--- src/rtl/song_sequencer.sv ---
// Song ROM sequencer: fetches {note, duration} entries, strobes them into the note player,
// and handles play/pause, song select and end-of-song. Define SONG_LOOP_EN to loop songs instead of stopping.
module song_sequencer #(
    parameter int NOTE_W    = 6,
    parameter int DUR_W     = 6,
    parameter int SONG_BITS = 2,
    parameter int IDX_BITS  = 5
) (
    input  logic                          clk,
    input  logic                          reset,
    input  logic                          play_button,
    input  logic                          next_song,
    output logic [SONG_BITS+IDX_BITS-1:0] rom_addr,
    input  logic [NOTE_W+DUR_W-1:0]       rom_dout,
    input  logic                          done_with_note,
    output logic                          play_enable,
    output logic                          load_new_note,
    output logic [NOTE_W-1:0]             note_to_load,
    output logic [DUR_W-1:0]              duration_to_load,
    output logic [SONG_BITS-1:0]          current_song,
    output logic                          song_done
);

    typedef enum logic [2:0] {
        IDLE, FETCH, LOAD, SETTLE, WAIT_DONE, NEXT, SONG_DONE
    } state_t;

`ifdef SONG_LOOP_EN
    localparam bit LOOP = 1'b1;
`else
    localparam bit LOOP = 1'b0;
`endif

    localparam logic [IDX_BITS-1:0] IDX_LAST = '1;

    state_t                 state, state_nxt;
    logic [SONG_BITS-1:0]   song, song_nxt;
    logic [IDX_BITS-1:0]    idx, idx_nxt;
    logic                   pe, pe_nxt;
    logic                   strobe;

    always_ff @(posedge clk or negedge reset) begin
        if (!reset) begin
            state <= IDLE;
            song  <= '0;
            idx   <= '0;
            pe    <= 1'b0;
        end else begin
            state <= state_nxt;
            song  <= song_nxt;
            idx   <= idx_nxt;
            pe    <= pe_nxt;
        end
    end

    always_comb begin
        state_nxt = state;
        song_nxt  = song;
        idx_nxt   = idx;
        pe_nxt    = pe;
        strobe    = 1'b0;
        if (next_song) begin
            song_nxt  = song + 1'b1;
            idx_nxt   = '0;
            pe_nxt    = 1'b0;
            state_nxt = IDLE;
        end else begin
            case (state)
                IDLE, SONG_DONE: begin
                    if (play_button) begin
                        state_nxt = FETCH;
                        pe_nxt    = 1'b1;
                    end
                end
                default: begin
                    // A press while running only toggles pause; the FSM advances only when unpaused.
                    if (play_button) begin
                        pe_nxt = !pe;
                    end else if (pe) begin
                        case (state)
                            FETCH: state_nxt = LOAD;
                            LOAD: begin
                                if (duration_to_load == '0) begin
                                    idx_nxt   = '0;
                                    state_nxt = LOOP ? FETCH : SONG_DONE;
                                    pe_nxt    = LOOP;
                                end else begin
                                    strobe    = 1'b1;
                                    state_nxt = SETTLE;
                                end
                            end
                            SETTLE: state_nxt = WAIT_DONE;
                            WAIT_DONE: begin
                                if (done_with_note) state_nxt = NEXT;
                            end
                            NEXT: begin
                                if (idx == IDX_LAST) begin
                                    idx_nxt   = '0;
                                    state_nxt = LOOP ? FETCH : SONG_DONE;
                                    pe_nxt    = LOOP;
                                end else begin
                                    idx_nxt   = idx + 1'b1;
                                    state_nxt = FETCH;
                                end
                            end
                            default: state_nxt = state;
                        endcase
                    end
                end
            endcase
        end
    end

    assign rom_addr         = {song, idx};
    assign note_to_load     = rom_dout[NOTE_W+DUR_W-1:DUR_W];
    assign duration_to_load = rom_dout[DUR_W-1:0];
    assign load_new_note    = strobe;
    assign play_enable      = pe;
    assign current_song     = song;
    assign song_done        = (state == SONG_DONE);

endmodule

--- config.mk ---
export PLATFORM = ihp-sg13g2
export DESIGN_NAME = song_sequencer
export DESIGN_NICKNAME = d
export VERILOG_FILES = /design/src/rtl/song_sequencer.sv
export SDC_FILE = /design/constraint.sdc
export NUM_CORES = 1
export LEC_CHECK = 0
export ABC_CLOCK_PERIOD_IN_PS = 2740
export CAP_MARGIN = 10
export CORE_AREA = 20 20 83 86
export CTS_CLUSTER_DIAMETER = 30
export CTS_CLUSTER_SIZE = 7
export DETAILED_ROUTE_END_ITERATION = 10
export DIE_AREA = 0 0 103 106
export DONT_BUFFER_PORTS = 1
export MAX_ROUTING_LAYER = Metal4
export PLACE_DENSITY = 0.51
export RECOVER_POWER = 100
export SYNTH_ARGS = -nofsm -noshare
export SYNTH_HDL_FRONTEND = slang
export SYNTH_SLANG_ARGS = --single-unit
export TNS_END_PERCENT = 1
--- constraint.sdc ---
create_clock -name clk -period 2.74 [get_ports clk]
set_input_delay 0.548 -clock clk [delete_from_list [all_inputs] [get_ports clk]]
set_output_delay 0.548 -clock clk [all_outputs]
set_load 0.02 [all_outputs]
# Yosys cells after proc, flatten, opt, wreduce, memory -nomap -nowiden
# Cells that the tools add are included.
[totals] regBits=11 inputBits=17 elab_cells=58 out_inout_bits=24
[classes] add_sub_neg=2 mux=29 n_eq_ne=13 reduce_logical=10
[ops] op="$mux 5" n=6
[ops] op="$mux 3" n=8
[ops] op="$pmux 3 s5" n=1
[ops] op="$mux 1" n=12
[ops] op="$pmux 5 s2" n=1
[ops] op="$reduce_and 5->1" n=2
[ops] op="$eq 3x3->1 const B" n=3
[ops] op="$reduce_bool 7->1" n=1
[ops] op="$eq 3x2->1 const B" n=2
[ops] op="$logic_not 6->1" n=1
[ops] op="$ne 3x3->1 const B" n=2
[ops] op="$reduce_bool 3->1" n=2
[ops] op="$add 5x1->5 const B" n=1
[ops] op="$eq 5x5->1 const B" n=1
[ops] op="$ne 4x4->1 const B" n=1
[ops] op="$eq 3x1->1 const B" n=1
[ops] op="$logic_not 3->1" n=1
[ops] op="$ne 3x1->1 const B" n=1
[ops] op="$add 2x1->2 const B" n=1
[ops] op="$ne 2x1->1 const B" n=1
[ops] op="$ne 2x2->1 const B" n=1
[ops] op="$pmux 1 s2" n=1
[ops] op="$reduce_bool 2->1" n=1
[ops] op="$reduce_or 2->1" n=1
[ops] op="$logic_not 1->1" n=1

# Depth between registers and ports, before layout
# Gate-level depths: netlist of run 1.
[depth] depth_word=7 ltp_mapped=7 mapped_depth_nobuf=5

# Least setup slack after synthesis of run 1
# OpenSTA, ideal clock, no wires.
[synth_timing] kind="input to output" from="in next_song" to="out load_new_note" arrival_ps=1041 setup_slack_ps=1151 n_path_buf=1 cell_stages=3 cell_sequence="buf_1 nor4_1 nor2b_1"
[synth_between] elab_chain_len=1
[synth_lines] item="start, declared" line="12" text="input logic next_song,"
[synth_lines] item="$mux 1" line="62" text="if (next_song) begin"
[synth_lines] item="end, declared" line="17" text="output logic load_new_note,"
# No other way between the ends.

# Final worst setup path of run 1
[layout_timing] from="in play_button" to="out load_new_note"
[layout_between] elab_chain_len=3
[layout_lines] item="start, declared" line="11" text="input logic play_button,"
[layout_lines] item="$mux 1" line="77" text="if (play_button) begin"
[layout_lines] item="$mux 1" line="68" text="case (state)"
[layout_lines] item="$mux 1" line="62"
# No other way between the ends.

==> flow_metrics.tcl, run 1 <==
set metrics [dict create \
    drv_fanout 0 \
    syn_inst 100 \
    row_count 16 \
    cp_slowest_cell "nor2b_1" \
    antenna_left 0 \
    cts_root_buf "buf_2" \
    avgRoutedWirePerCell_um 27.33 \
    antenna_found_initial 0 \
    rsz0062_at_grt "false" \
    syn_avg_cell_area_sq_um 14.06 \
    floorplan.initialDensity_pct 37.26 \
    drive_gt1_share_pct 6.818 \
    insertion_delay_ns 0.16 \
    powerDensity_nw_per_um2 352.6 \
    start_kind "primary input" \
    place.gp.congestion 0.6566 \
    area_growth_pct -8.129 \
    dp_cells 84 \
    route.metal4.wl_um 53 \
    cpPeakStageDelay_ns 0.24 \
    end_kind "primary output" \
    maxSlewHeadroom_pct 87.16 \
    cp_max_fo 5 \
    fin_crit_ns 1.598 \
    internal_power_uw 328.1 \
    wl_metal3_um 1292 \
    status "complete, no violations" \
    cts_tree "built" \
    coreArea_sq_um 3774 \
    boundaryPins 41 \
    grt_pass1_wl_um 3880 \
    ys_ff_latch 11 \
    cts_hold_buf 0 \
    grt_usage_pct 4.575 \
    max_freq_ghz 0.6259 \
    layout.nets 106 \
    cts_max_path_buffers 2 \
    fill_cells 254 \
    clock-sinks 11 \
    timing.hold.ws_ns 0.3708 \
    cp_cell_sequence "nand2b_1 > nor4_1 > nor2b_1" \
    maxSlewViolCount 0 \
    portBuffers 0 \
    post-route-period-util_pct 58.31 \
    grt.overflow.total 0 \
    skew_ns 0.002633 \
    syn_nets 117 \
    ir_drop_v 0.002038 \
    die_x_um 103 \
    syn_area_sq_um 1406 \
    synth_seq_area_share_pct 38.32 \
    clockPowerShare_pct 12.0 \
    tap_cells 0 \
    synth_top_area_cell "dfrbpq_1" \
    cts_setup_buffers 0 \
    reg2regPathDepth 6 \
    seqPwrFrac_pct 67.3 \
    cts.clk_slew.worst_paths_ns 0.06 \
    final_area_sq_um 1292 \
    numCtsBuffers 3 \
    antenna_cells 0 \
    maxCapViolations 0 \
    arrival_ns 1.05 \
    place_area_sq_um 1272 \
    dieArea_sq_um 10920 \
    drtIter0Drc 28 \
    p_leak_nw 157.5 \
    vias 644 \
    yosys_warnings 1 \
    synth_cell_types 30 \
    yosys.area.top_type_share_pct 38.32 \
    wl_um 2405 \
    setup_tns_ns 0 \
    holdPathStages 2 \
    grt_max_degree 15 \
    sw_frac_of_total_pct 27.93 \
    route.layer.metal2.wl_um 1059 \
    final-hold-violation-count 0 \
    hold_class "register to register" \
    p_comb_share_pct 20.7 \
    netlist_top_cells_area "dfrbpq_1, buf_1, o21ai_1, a21oi_1, nor3_1" \
    drt_drc_violations_left 0 \
    required_ns 2.19 \
    switching_power_uw 127.2 \
    fp.dieH_um 106 \
    setup_viol 0 \
    final_cells 88 \
    cts_resized 0 \
    htree_levels 1 \
    dp_hpwl_um 1898 \
    drtPass1Iterations 4 \
    tightest_slew_ns 0.3218 \
    viasPerCell 7.318 \
    crit_type "primary input to primary output" \
    grt_pass1_vias 645 \
]
## per-layer routing
| metal | vias to the layer above | part of all wire (%) | track usage, % |
|---|---|---|---|
| Metal1 | 318 | - | - |
| Metal2 | 311 | 44 | 7.310 |
| Metal3 | 15 | 54 | 5.793 |
| Metal4 | 0 | 2.2 | 0.1379 |
| Metal5 | - | 0 | - |
## cells by family (layout without fill, tap and decap cells)
group | after synthesis | count (layout) | synth area share, %
muxes | 2 | 2 | 2.581
buffers and inverters | 25 | 13 | 13.29
and+or+nand+nor | 39 | 39 | 27.61
AOI/OAI and AO/OA | 20 | 20 | 15.09
DFF | 11 | 11 | 38.32
xor gates and xnor gates | 3 | 3 | 3.097
## through the flow
stage / utilization [%] / worst slack (ns) / total power [mW]
global route: 34.23 / 1.097 / 0.4793
floorplan: - / 1.151 / 0.4053
CTS: 34.57 / 1.110 / 0.4617
detailed placement: 33.70 / 1.117 / 0.4063
finish: 34.23 / 1.142 / 0.4555
global placement: 33.70 / 1.114 / 0.4064
## critical path, delay by kind of cell
family	cells	cell delay, ns
AND/OR/NAND/NOR	3	0.50
## final timing paths
check / from / to / slack, ns
setup / recovery: play_button / load_new_note / 1.14
hold / removal: state[0] / state[0] / 0.37
setup reg to reg: state[0] / idx[4] / 1.25
hold reg to reg: state[0] / state[0] / 0.37
max in group asynchronous: reset / idx[1] / 2.24
min in group asynchronous: reset / state[2] / 0.48
## cell usage after synthesis
library cell	number
nand3b_1	1
or4_1	2
xor2_1	2
a221oi_1	3
a21oi_1	6
xnor2_1	1
and2_1	1
inv_1	7
nor2b_2	1
buf_2	1
nand4_1	2
or3_1	1
nor2_1	4
nand3_1	1
nand2b_2	1
or2_1	3
o21ai_1	7
dfrbpq_1	11
nor3_2	2
a21o_1	2
nor4_1	3
nor2b_1	3
nand2b_1	3
a21oi_2	1
buf_1	16
buf_8	1
nor3_1	6
nand2_1	5
mux2_1	2
a22oi_1	1
## area by class of cell
cell class / instances / area (sq um) / share of cell area [%]
sequential: 11 / 538.9 / 41.71
clock inverter: 1 / 5.443 / 0.4213
timing repair buffer: 2 / 14.52 / 1.124
inverter: 7 / 38.10 / 2.949
clock buffer: 3 / 27.22 / 2.107
multi-input combinational: 64 / 667.7 / 51.69
## layout by cell type, fill, tap and decap left out, drive strengths merged, types with 3 or more instances in the layout
| master | instances |
|---|---|
| dfrbpq | 11 |
| inv | 8 |
| nor3 | 8 |
| a21oi | 7 |
| o21ai | 7 |
| nand2 | 5 |
| buf | 5 |
| nor2 | 4 |
| nand2b | 4 |
| nor2b | 4 |
| or2 | 3 |
| nor4 | 3 |
| a221oi | 3 |
## registers in the layout (all words and copies together), names as in the netlist
register      count
state             3
play_enable       1
current_song      2
idx               5
## power by group through the flow
stage	logic, mW	clock network [mW]	registers (mW)
2_1_floorplan	0.115	0	0.290
3_5_place_dp	0.0947	0	0.312
3_3_place_gp	0.0945	0	0.312
6_report	0.0941	0.0548	0.307
4_1_cts	0.0946	0.0589	0.308
5_1_grt	0.103	0.0651	0.311
Power figures use the tool's default switching activity.
==> run 2: changes to the inputs <==
--- a/config.mk
+++ b/config.mk
@@ -5,7 +5,8 @@
 export SDC_FILE = /design/constraint.sdc
 export NUM_CORES = 1
 export LEC_CHECK = 0
-export ABC_CLOCK_PERIOD_IN_PS = 2740
+export ABC_AREA = 1
+export ABC_CLOCK_PERIOD_IN_PS = 1400
 export CAP_MARGIN = 10
 export CORE_AREA = 20 20 83 86
 export CTS_CLUSTER_DIAMETER = 30
@@ -14,7 +15,7 @@
 export DIE_AREA = 0 0 103 106
 export DONT_BUFFER_PORTS = 1
 export MAX_ROUTING_LAYER = Metal4
-export PLACE_DENSITY = 0.51
+export PLACE_DENSITY = 0.52
 export RECOVER_POWER = 100
 export SYNTH_ARGS = -nofsm -noshare
 export SYNTH_HDL_FRONTEND = slang
==> constraint.sdc (replaced) <==
create_clock -name clk -period 1.4 [get_ports clk]
set_input_delay 0.28 -clock clk [delete_from_list [all_inputs] [get_ports clk]]
set_output_delay 0.28 -clock clk [all_outputs]
set_load 0.02 [all_outputs]
==> flow_metrics.tcl, run 2 <==
set metrics [dict create \
    status "complete, no violations" \
    mostFrequentLayoutCells "nand2_1, inv_1, nand3_1" \
    cts_resized 0 \
    max_freq_ghz 0.8103 \
    holdPathStages 1 \
    fill_cells 264 \
    yosys.area.top_type_share_pct 39.23 \
    cts_max_path_buffers 2 \
    cts_root_buf "buf_2" \
    p_comb_share_pct 25.1 \
    clock-sinks 11 \
    setup_viol 0 \
    boundaryPins 41 \
    numCtsBuffers 3 \
    min_to "current_song[0]" \
    grt_usage_pct 4.548 \
    sw_frac_of_total_pct 31.20 \
    route.metal4.wl_um 10 \
    r2r_end "idx[1]" \
    fp.dieH_um 106 \
    insertion_delay_ns 0.17 \
    maxSlewHeadroom_pct 91.40 \
    yosys_warnings 1 \
    cts_tree "built" \
    syn_nets 127 \
    post-route-period-util_pct 88.15 \
    grt.overflow.total 0 \
    route.layer.metal2.wl_um 1321 \
    synth_cell_types 22 \
    floorplan.initialDensity_pct 36.39 \
    yosys-top-cells-count "nand2_1, buf_1, nand3_1" \
    coreArea_sq_um 3774 \
    final_common_cell "nand2_1" \
    cts.clk_slew.worst_paths_ns 0.07 \
    tap_cells 0 \
    largest_reg_flops 5 \
    arrival_ns 0.95 \
    clockPowerShare_pct 11.0 \
    seq_area_sq_um 538.9 \
    dieArea_sq_um 10920 \
    top_register "idx" \
    viasPerCell 5.696 \
    powerDensity_nw_per_um2 745.5 \
    p_leak_nw 154.0 \
    place.gp.congestion 0.5811 \
    cts_setup_buffers 0 \
    ir_drop_v 0.004501 \
    rsz0062_at_grt "false" \
    layout.nets 120 \
    syn_avg_cell_area_sq_um 12.49 \
    maxCapViolations 0 \
    avgRoutedWirePerCell_um 23.03 \
    drt_drc_violations_left 0 \
    drtIter0Drc 32 \
    maxSlewViolCount 0 \
    htree_levels 1 \
    r2r_start "state[2]" \
    syn_inst 110 \
    start_kind "register" \
    required_ns 1.12 \
    cts_hold_buf 0 \
    grt_max_degree 12 \
    area_growth_pct -4.888 \
    cpPeakStageDelay_ns 0.24 \
    crit_type "register to primary output" \
    drv_fanout 0 \
    portBuffers 0 \
    tightest_slew_ns 0.2156 \
    die_x_um 103 \
    final_cells 102 \
    antenna_found_initial 0 \
    setup_tns_ns 0 \
    drtPass1Iterations 4 \
    wl_metal3_um 1017 \
    synth.most_common_cell "nand2_1" \
    row_count 16 \
    hold_class "primary input to register" \
    synth_seq_area_share_pct 39.23 \
    power_uw 973.9 \
    switching_power_uw 303.9 \
    regToRegSetupSlack_ns 0.27 \
    ys_ff_latch 11 \
    drive_gt1_share_pct 10.78 \
    dp_hpwl_um 1963 \
    dominantRegCellSynth "dfrbpq_1" \
    cp_max_fo 4 \
    skew_ns 0.009268 \
    fin_crit_ns 1.234 \
    netlist_top_cells_area "dfrbpq_1, nand3_1, nand2_1, buf_1, nor2_1" \
    dp_cells 98 \
    seqPwrFrac_pct 63.9 \
    synth_top_area_cell "dfrbpq_1" \
    final-hold-violation-count 0 \
    wl_um 2349 \
    grt_pass1_vias 598 \
    cp_cell_sequence "inv_4 > nor3_2 > nand2_1 > nor4_1 > buf_1" \
    antenna_cells 0 \
    reg2regPathDepth 10 \
    end_kind "primary output" \
    antenna_left 0 \
    cp_slowest_cell "dfrbpq_1" \
    internal_power_uw 669.9 \
    vias 581 \
    min-delay-start "next_song" \
    multi_input_area_sq_um 622.3 \
    syn_area_sq_um 1374 \
    grt_pass1_wl_um 3693 \
]
-- run 2: through the flow --
stage          setup slack [ns]  utilization (%)  hold slack [ns]  instance area (sq um)
6_report                 0.1659            34.62           0.1933                   1306
4_1_cts                  0.1444            34.95           0.1884                   1319
3_5_place_dp             0.2670            34.09           0.3357                   1286
2_1_floorplan            0.3693                -           0.3119                   1374
5_1_grt                 0.04440            34.62           0.1744                   1306
3_3_place_gp             0.2513            34.09           0.3325                   1286
-- run 2: layout make-up --
cell class              instances  share of cell area, %
multi-input cells              69                  47.64
flip-flops and latches         11                  41.25
inverters                      16                  7.500
clock buffers                   3                  2.083
repair buffers                  2                  1.111
clock inverters                 1                 0.4167
-- run 2: metal layers --
layer,GRT usage (%),vias up,share of wire [%]
Metal1,-,328,-
Metal2,8.230,247,56
Metal3,5.135,6,43
Metal4,0.04598,0,0.43
Metal5,-,-,0
-- run 2: power groups by stage --
stage	Combinational (mW)	Clock (mW)	Sequential, mW
after global routing	0.286	0.127	0.633
after CTS	0.249	0.113	0.626
final	0.245	0.107	0.622
after detailed placement	0.247	0	0.635
after floorplan	0.256	0	0.600
after global placement	0.249	0	0.633
-- run 2: logic make-up (layout without fill, tap and decap cells) --
family,count (synthesis),after routing,share of synthesized area (%)
compound gates,14,14,9.511
flops,11,11,39.23
buf+inv,30,22,14.66
simple gates,51,51,32.36
xor+xnor,4,4,4.227
-- run 2: worst max-delay path by stage --
stage	slack, ns	endpoint	start	depth (start not counted)
after global placement	0.25	idx[2]	rom_dout[0]	9
final	0.17	load_new_note	state[1]	5
after floorplan	0.37	load_new_note	rom_dout[0]	4
after global routing	0.04	load_new_note	state[1]	5
after detailed placement	0.27	idx[2]	rom_dout[0]	9
after CTS	0.14	load_new_note	state[1]	5
-- run 2: worst max-delay path: cells and delay by family (launching register included) --
kind / cells / cell delay [ns]
buffers and inverters: 2 / 0.21
DFF: 1 / 0.24
and+or+nand+nor: 3 / 0.34
==> run 3: changes to the inputs <==
--- a/config.mk
+++ b/config.mk
@@ -5,7 +5,7 @@
 export SDC_FILE = /design/constraint.sdc
 export NUM_CORES = 1
 export LEC_CHECK = 0
-export ABC_AREA = 1
+export ABC_AREA = 0
 export ABC_CLOCK_PERIOD_IN_PS = 1400
 export CAP_MARGIN = 10
 export CORE_AREA = 20 20 83 86
@@ -15,7 +15,7 @@
 export DIE_AREA = 0 0 103 106
 export DONT_BUFFER_PORTS = 1
 export MAX_ROUTING_LAYER = Metal4
-export PLACE_DENSITY = 0.52
+export PLACE_DENSITY = 0.53
 export RECOVER_POWER = 100
 export SYNTH_ARGS = -nofsm -noshare
 export SYNTH_HDL_FRONTEND = slang
==> flow_metrics.tcl, run 3 (synthesis gave the netlist of run 1 again) <==
set metrics [dict create \
    power_uw 893.8 \
    fin_crit_ns 1.259 \
    drv_fanout 0 \
    die_x_um 103 \
    crit_type "register to primary output" \
    rsz0062_at_grt "false" \
    grt_usage_pct 4.764 \
    switching_power_uw 251.0 \
    final_cells 94 \
    numCtsBuffers 3 \
    antenna_cells 0 \
    end_kind "primary output" \
    drive_gt1_share_pct 6.383 \
    status "complete, no violations" \
    clockPowerShare_pct 12.6 \
    grt.overflow.total 0 \
    tap_cells 0 \
    maxSlewViolCount 0 \
    sw_frac_of_total_pct 28.09 \
    area_growth_pct -5.290 \
    timing.hold.ws_ns 0.1601 \
    maxSlewHeadroom_pct 87.63 \
    grt_pass1_vias 655 \
    cp_cell_sequence "nand2b_1 > nor4_1 > nor2b_2" \
    clock-sinks 11 \
    setup_viol 0 \
    wl_um 2411 \
    cts_hold_buf 0 \
    insertion_delay_ns 0.17 \
    regToRegSetupSlack_ns 0.25 \
    internal_power_uw 642.6 \
    portBuffers 0 \
    p_comb_share_pct 20.7 \
    arrival_ns 0.98 \
    final-hold-violation-count 0 \
    largest_reg_flops 5 \
    p_leak_nw 154.2 \
    place.gp.congestion 0.6797 \
    row_count 16 \
    top_register "idx" \
    mostFrequentLayoutCells "dfrbpq_1, inv_1, nor3_1, buf_1" \
    grt_max_degree 15 \
    cts.clk_slew.worst_paths_ns 0.07 \
    dp_hpwl_um 1922 \
    fp.dieH_um 106 \
    htree_levels 1 \
    seqPwrFrac_pct 66.7 \
    cpPeakStageDelay_ns 0.28 \
    cts_root_buf "buf_2" \
    post-route-period-util_pct 89.89 \
    cp_slowest_cell "dfrbpq_1" \
    start_kind "register" \
    dp_cells 90 \
    maxCapViolations 0 \
    cp_max_fo 4 \
    hold_class "primary input to register" \
    boundaryPins 41 \
    antenna_left 0 \
    viasPerCell 6.723 \
    postLayoutCoreUtil_pct 35.29 \
    ir_drop_v 0.004935 \
    floorplan.initialDensity_pct 37.26 \
    path_buf_inv 0 \
    cts_tree "built" \
    tightest_slew_ns 0.3103 \
    avgRoutedWirePerCell_um 25.65 \
    cts_max_path_buffers 2 \
    dieArea_sq_um 10920 \
    drtPass1Iterations 4 \
    antenna_found_initial 0 \
    drtIter0Drc 42 \
    grt_pass1_wl_um 4068 \
    vias 632 \
    drt_drc_violations_left 0 \
    layout.nets 112 \
    setup_tns_ns 0 \
    max_freq_ghz 0.7946 \
    powerDensity_nw_per_um2 671.1 \
    coreArea_sq_um 3774 \
    final_common_cell "dfrbpq_1" \
    required_ns 1.12 \
    cp_top_family "simple AND/OR/NAND/NOR gates" \
    skew_ns 0.01094 \
]
-- run 3: changes by cell type in the layout (fill, tap and decap cells not counted), sizes merged, moves of 3 or more --
cell,previous run,this run
nand3,13,1
buf,5,11
or2,0,3
nor3,1,8
nor2b,1,4
nand2,19,5
a221oi,0,3
nor2,12,4
inv,17,8
-- run 3: layout make-up --
class / instances / area (sq um)
fill: 257 / 2442
sequential: 11 / 538.9
clock inverter: 1 / 5.443
inverter: 7 / 38.10
timing repair buffer: 8 / 58.06
multi-input combinational: 64 / 664.1
clock buffer: 3 / 27.22
-- run 3: power groups by stage --
stage | clock network, mW | registers, mW | logic (mW)
2_1_floorplan | 0 | 0.567 | 0.226
3_3_place_gp | 0 | 0.608 | 0.188
3_5_place_dp | 0 | 0.608 | 0.190
4_1_cts | 0.117 | 0.598 | 0.191
5_1_grt | 0.130 | 0.605 | 0.209
6_report | 0.113 | 0.596 | 0.185
-- run 3: final timing paths --
path,start,end,depth (start not counted)
max reg2reg,state[1],state[1],5
max,play_enable,load_new_note,3
min reg2reg,state[2],state[2],2
min,next_song,play_enable,1
max in group asynchronous,reset,current_song[0],0
min in group asynchronous,reset,idx[2],0
-- run 3: worst reg2reg max path, stage delays in order, from the launching register on --
cell	delay, ns
dfrbpq_1	0.28
nor2b_1	0.16
nor3_1	0.08
a221oi_1	0.28
nor4_1	0.11
or3_1	0.14
-- run 3: repair_timing --
action	CTS	global route
setup buffers	0	0
resized for setup	0	1
endpoints found under the hold margin	0	0
setup endpoints to repair	0	1
-- run 3: through the flow --
step / setup slack [ns] / area [sq um]
2_1_floorplan: 0.3053 / 1406
3_3_place_gp: 0.2493 / 1315
3_5_place_dp: 0.2455 / 1315
4_1_cts: 0.03825 / 1348
5_1_grt: 0.05296 / 1332
6_report: 0.1415 / 1332
-- run 3: routing by layer --
metal   global-route usage (%)  wire length, um
Metal2                   7.862             1105
Metal3                   5.760             1245
Metal4                  0.2759               60
Metal5                       -                0
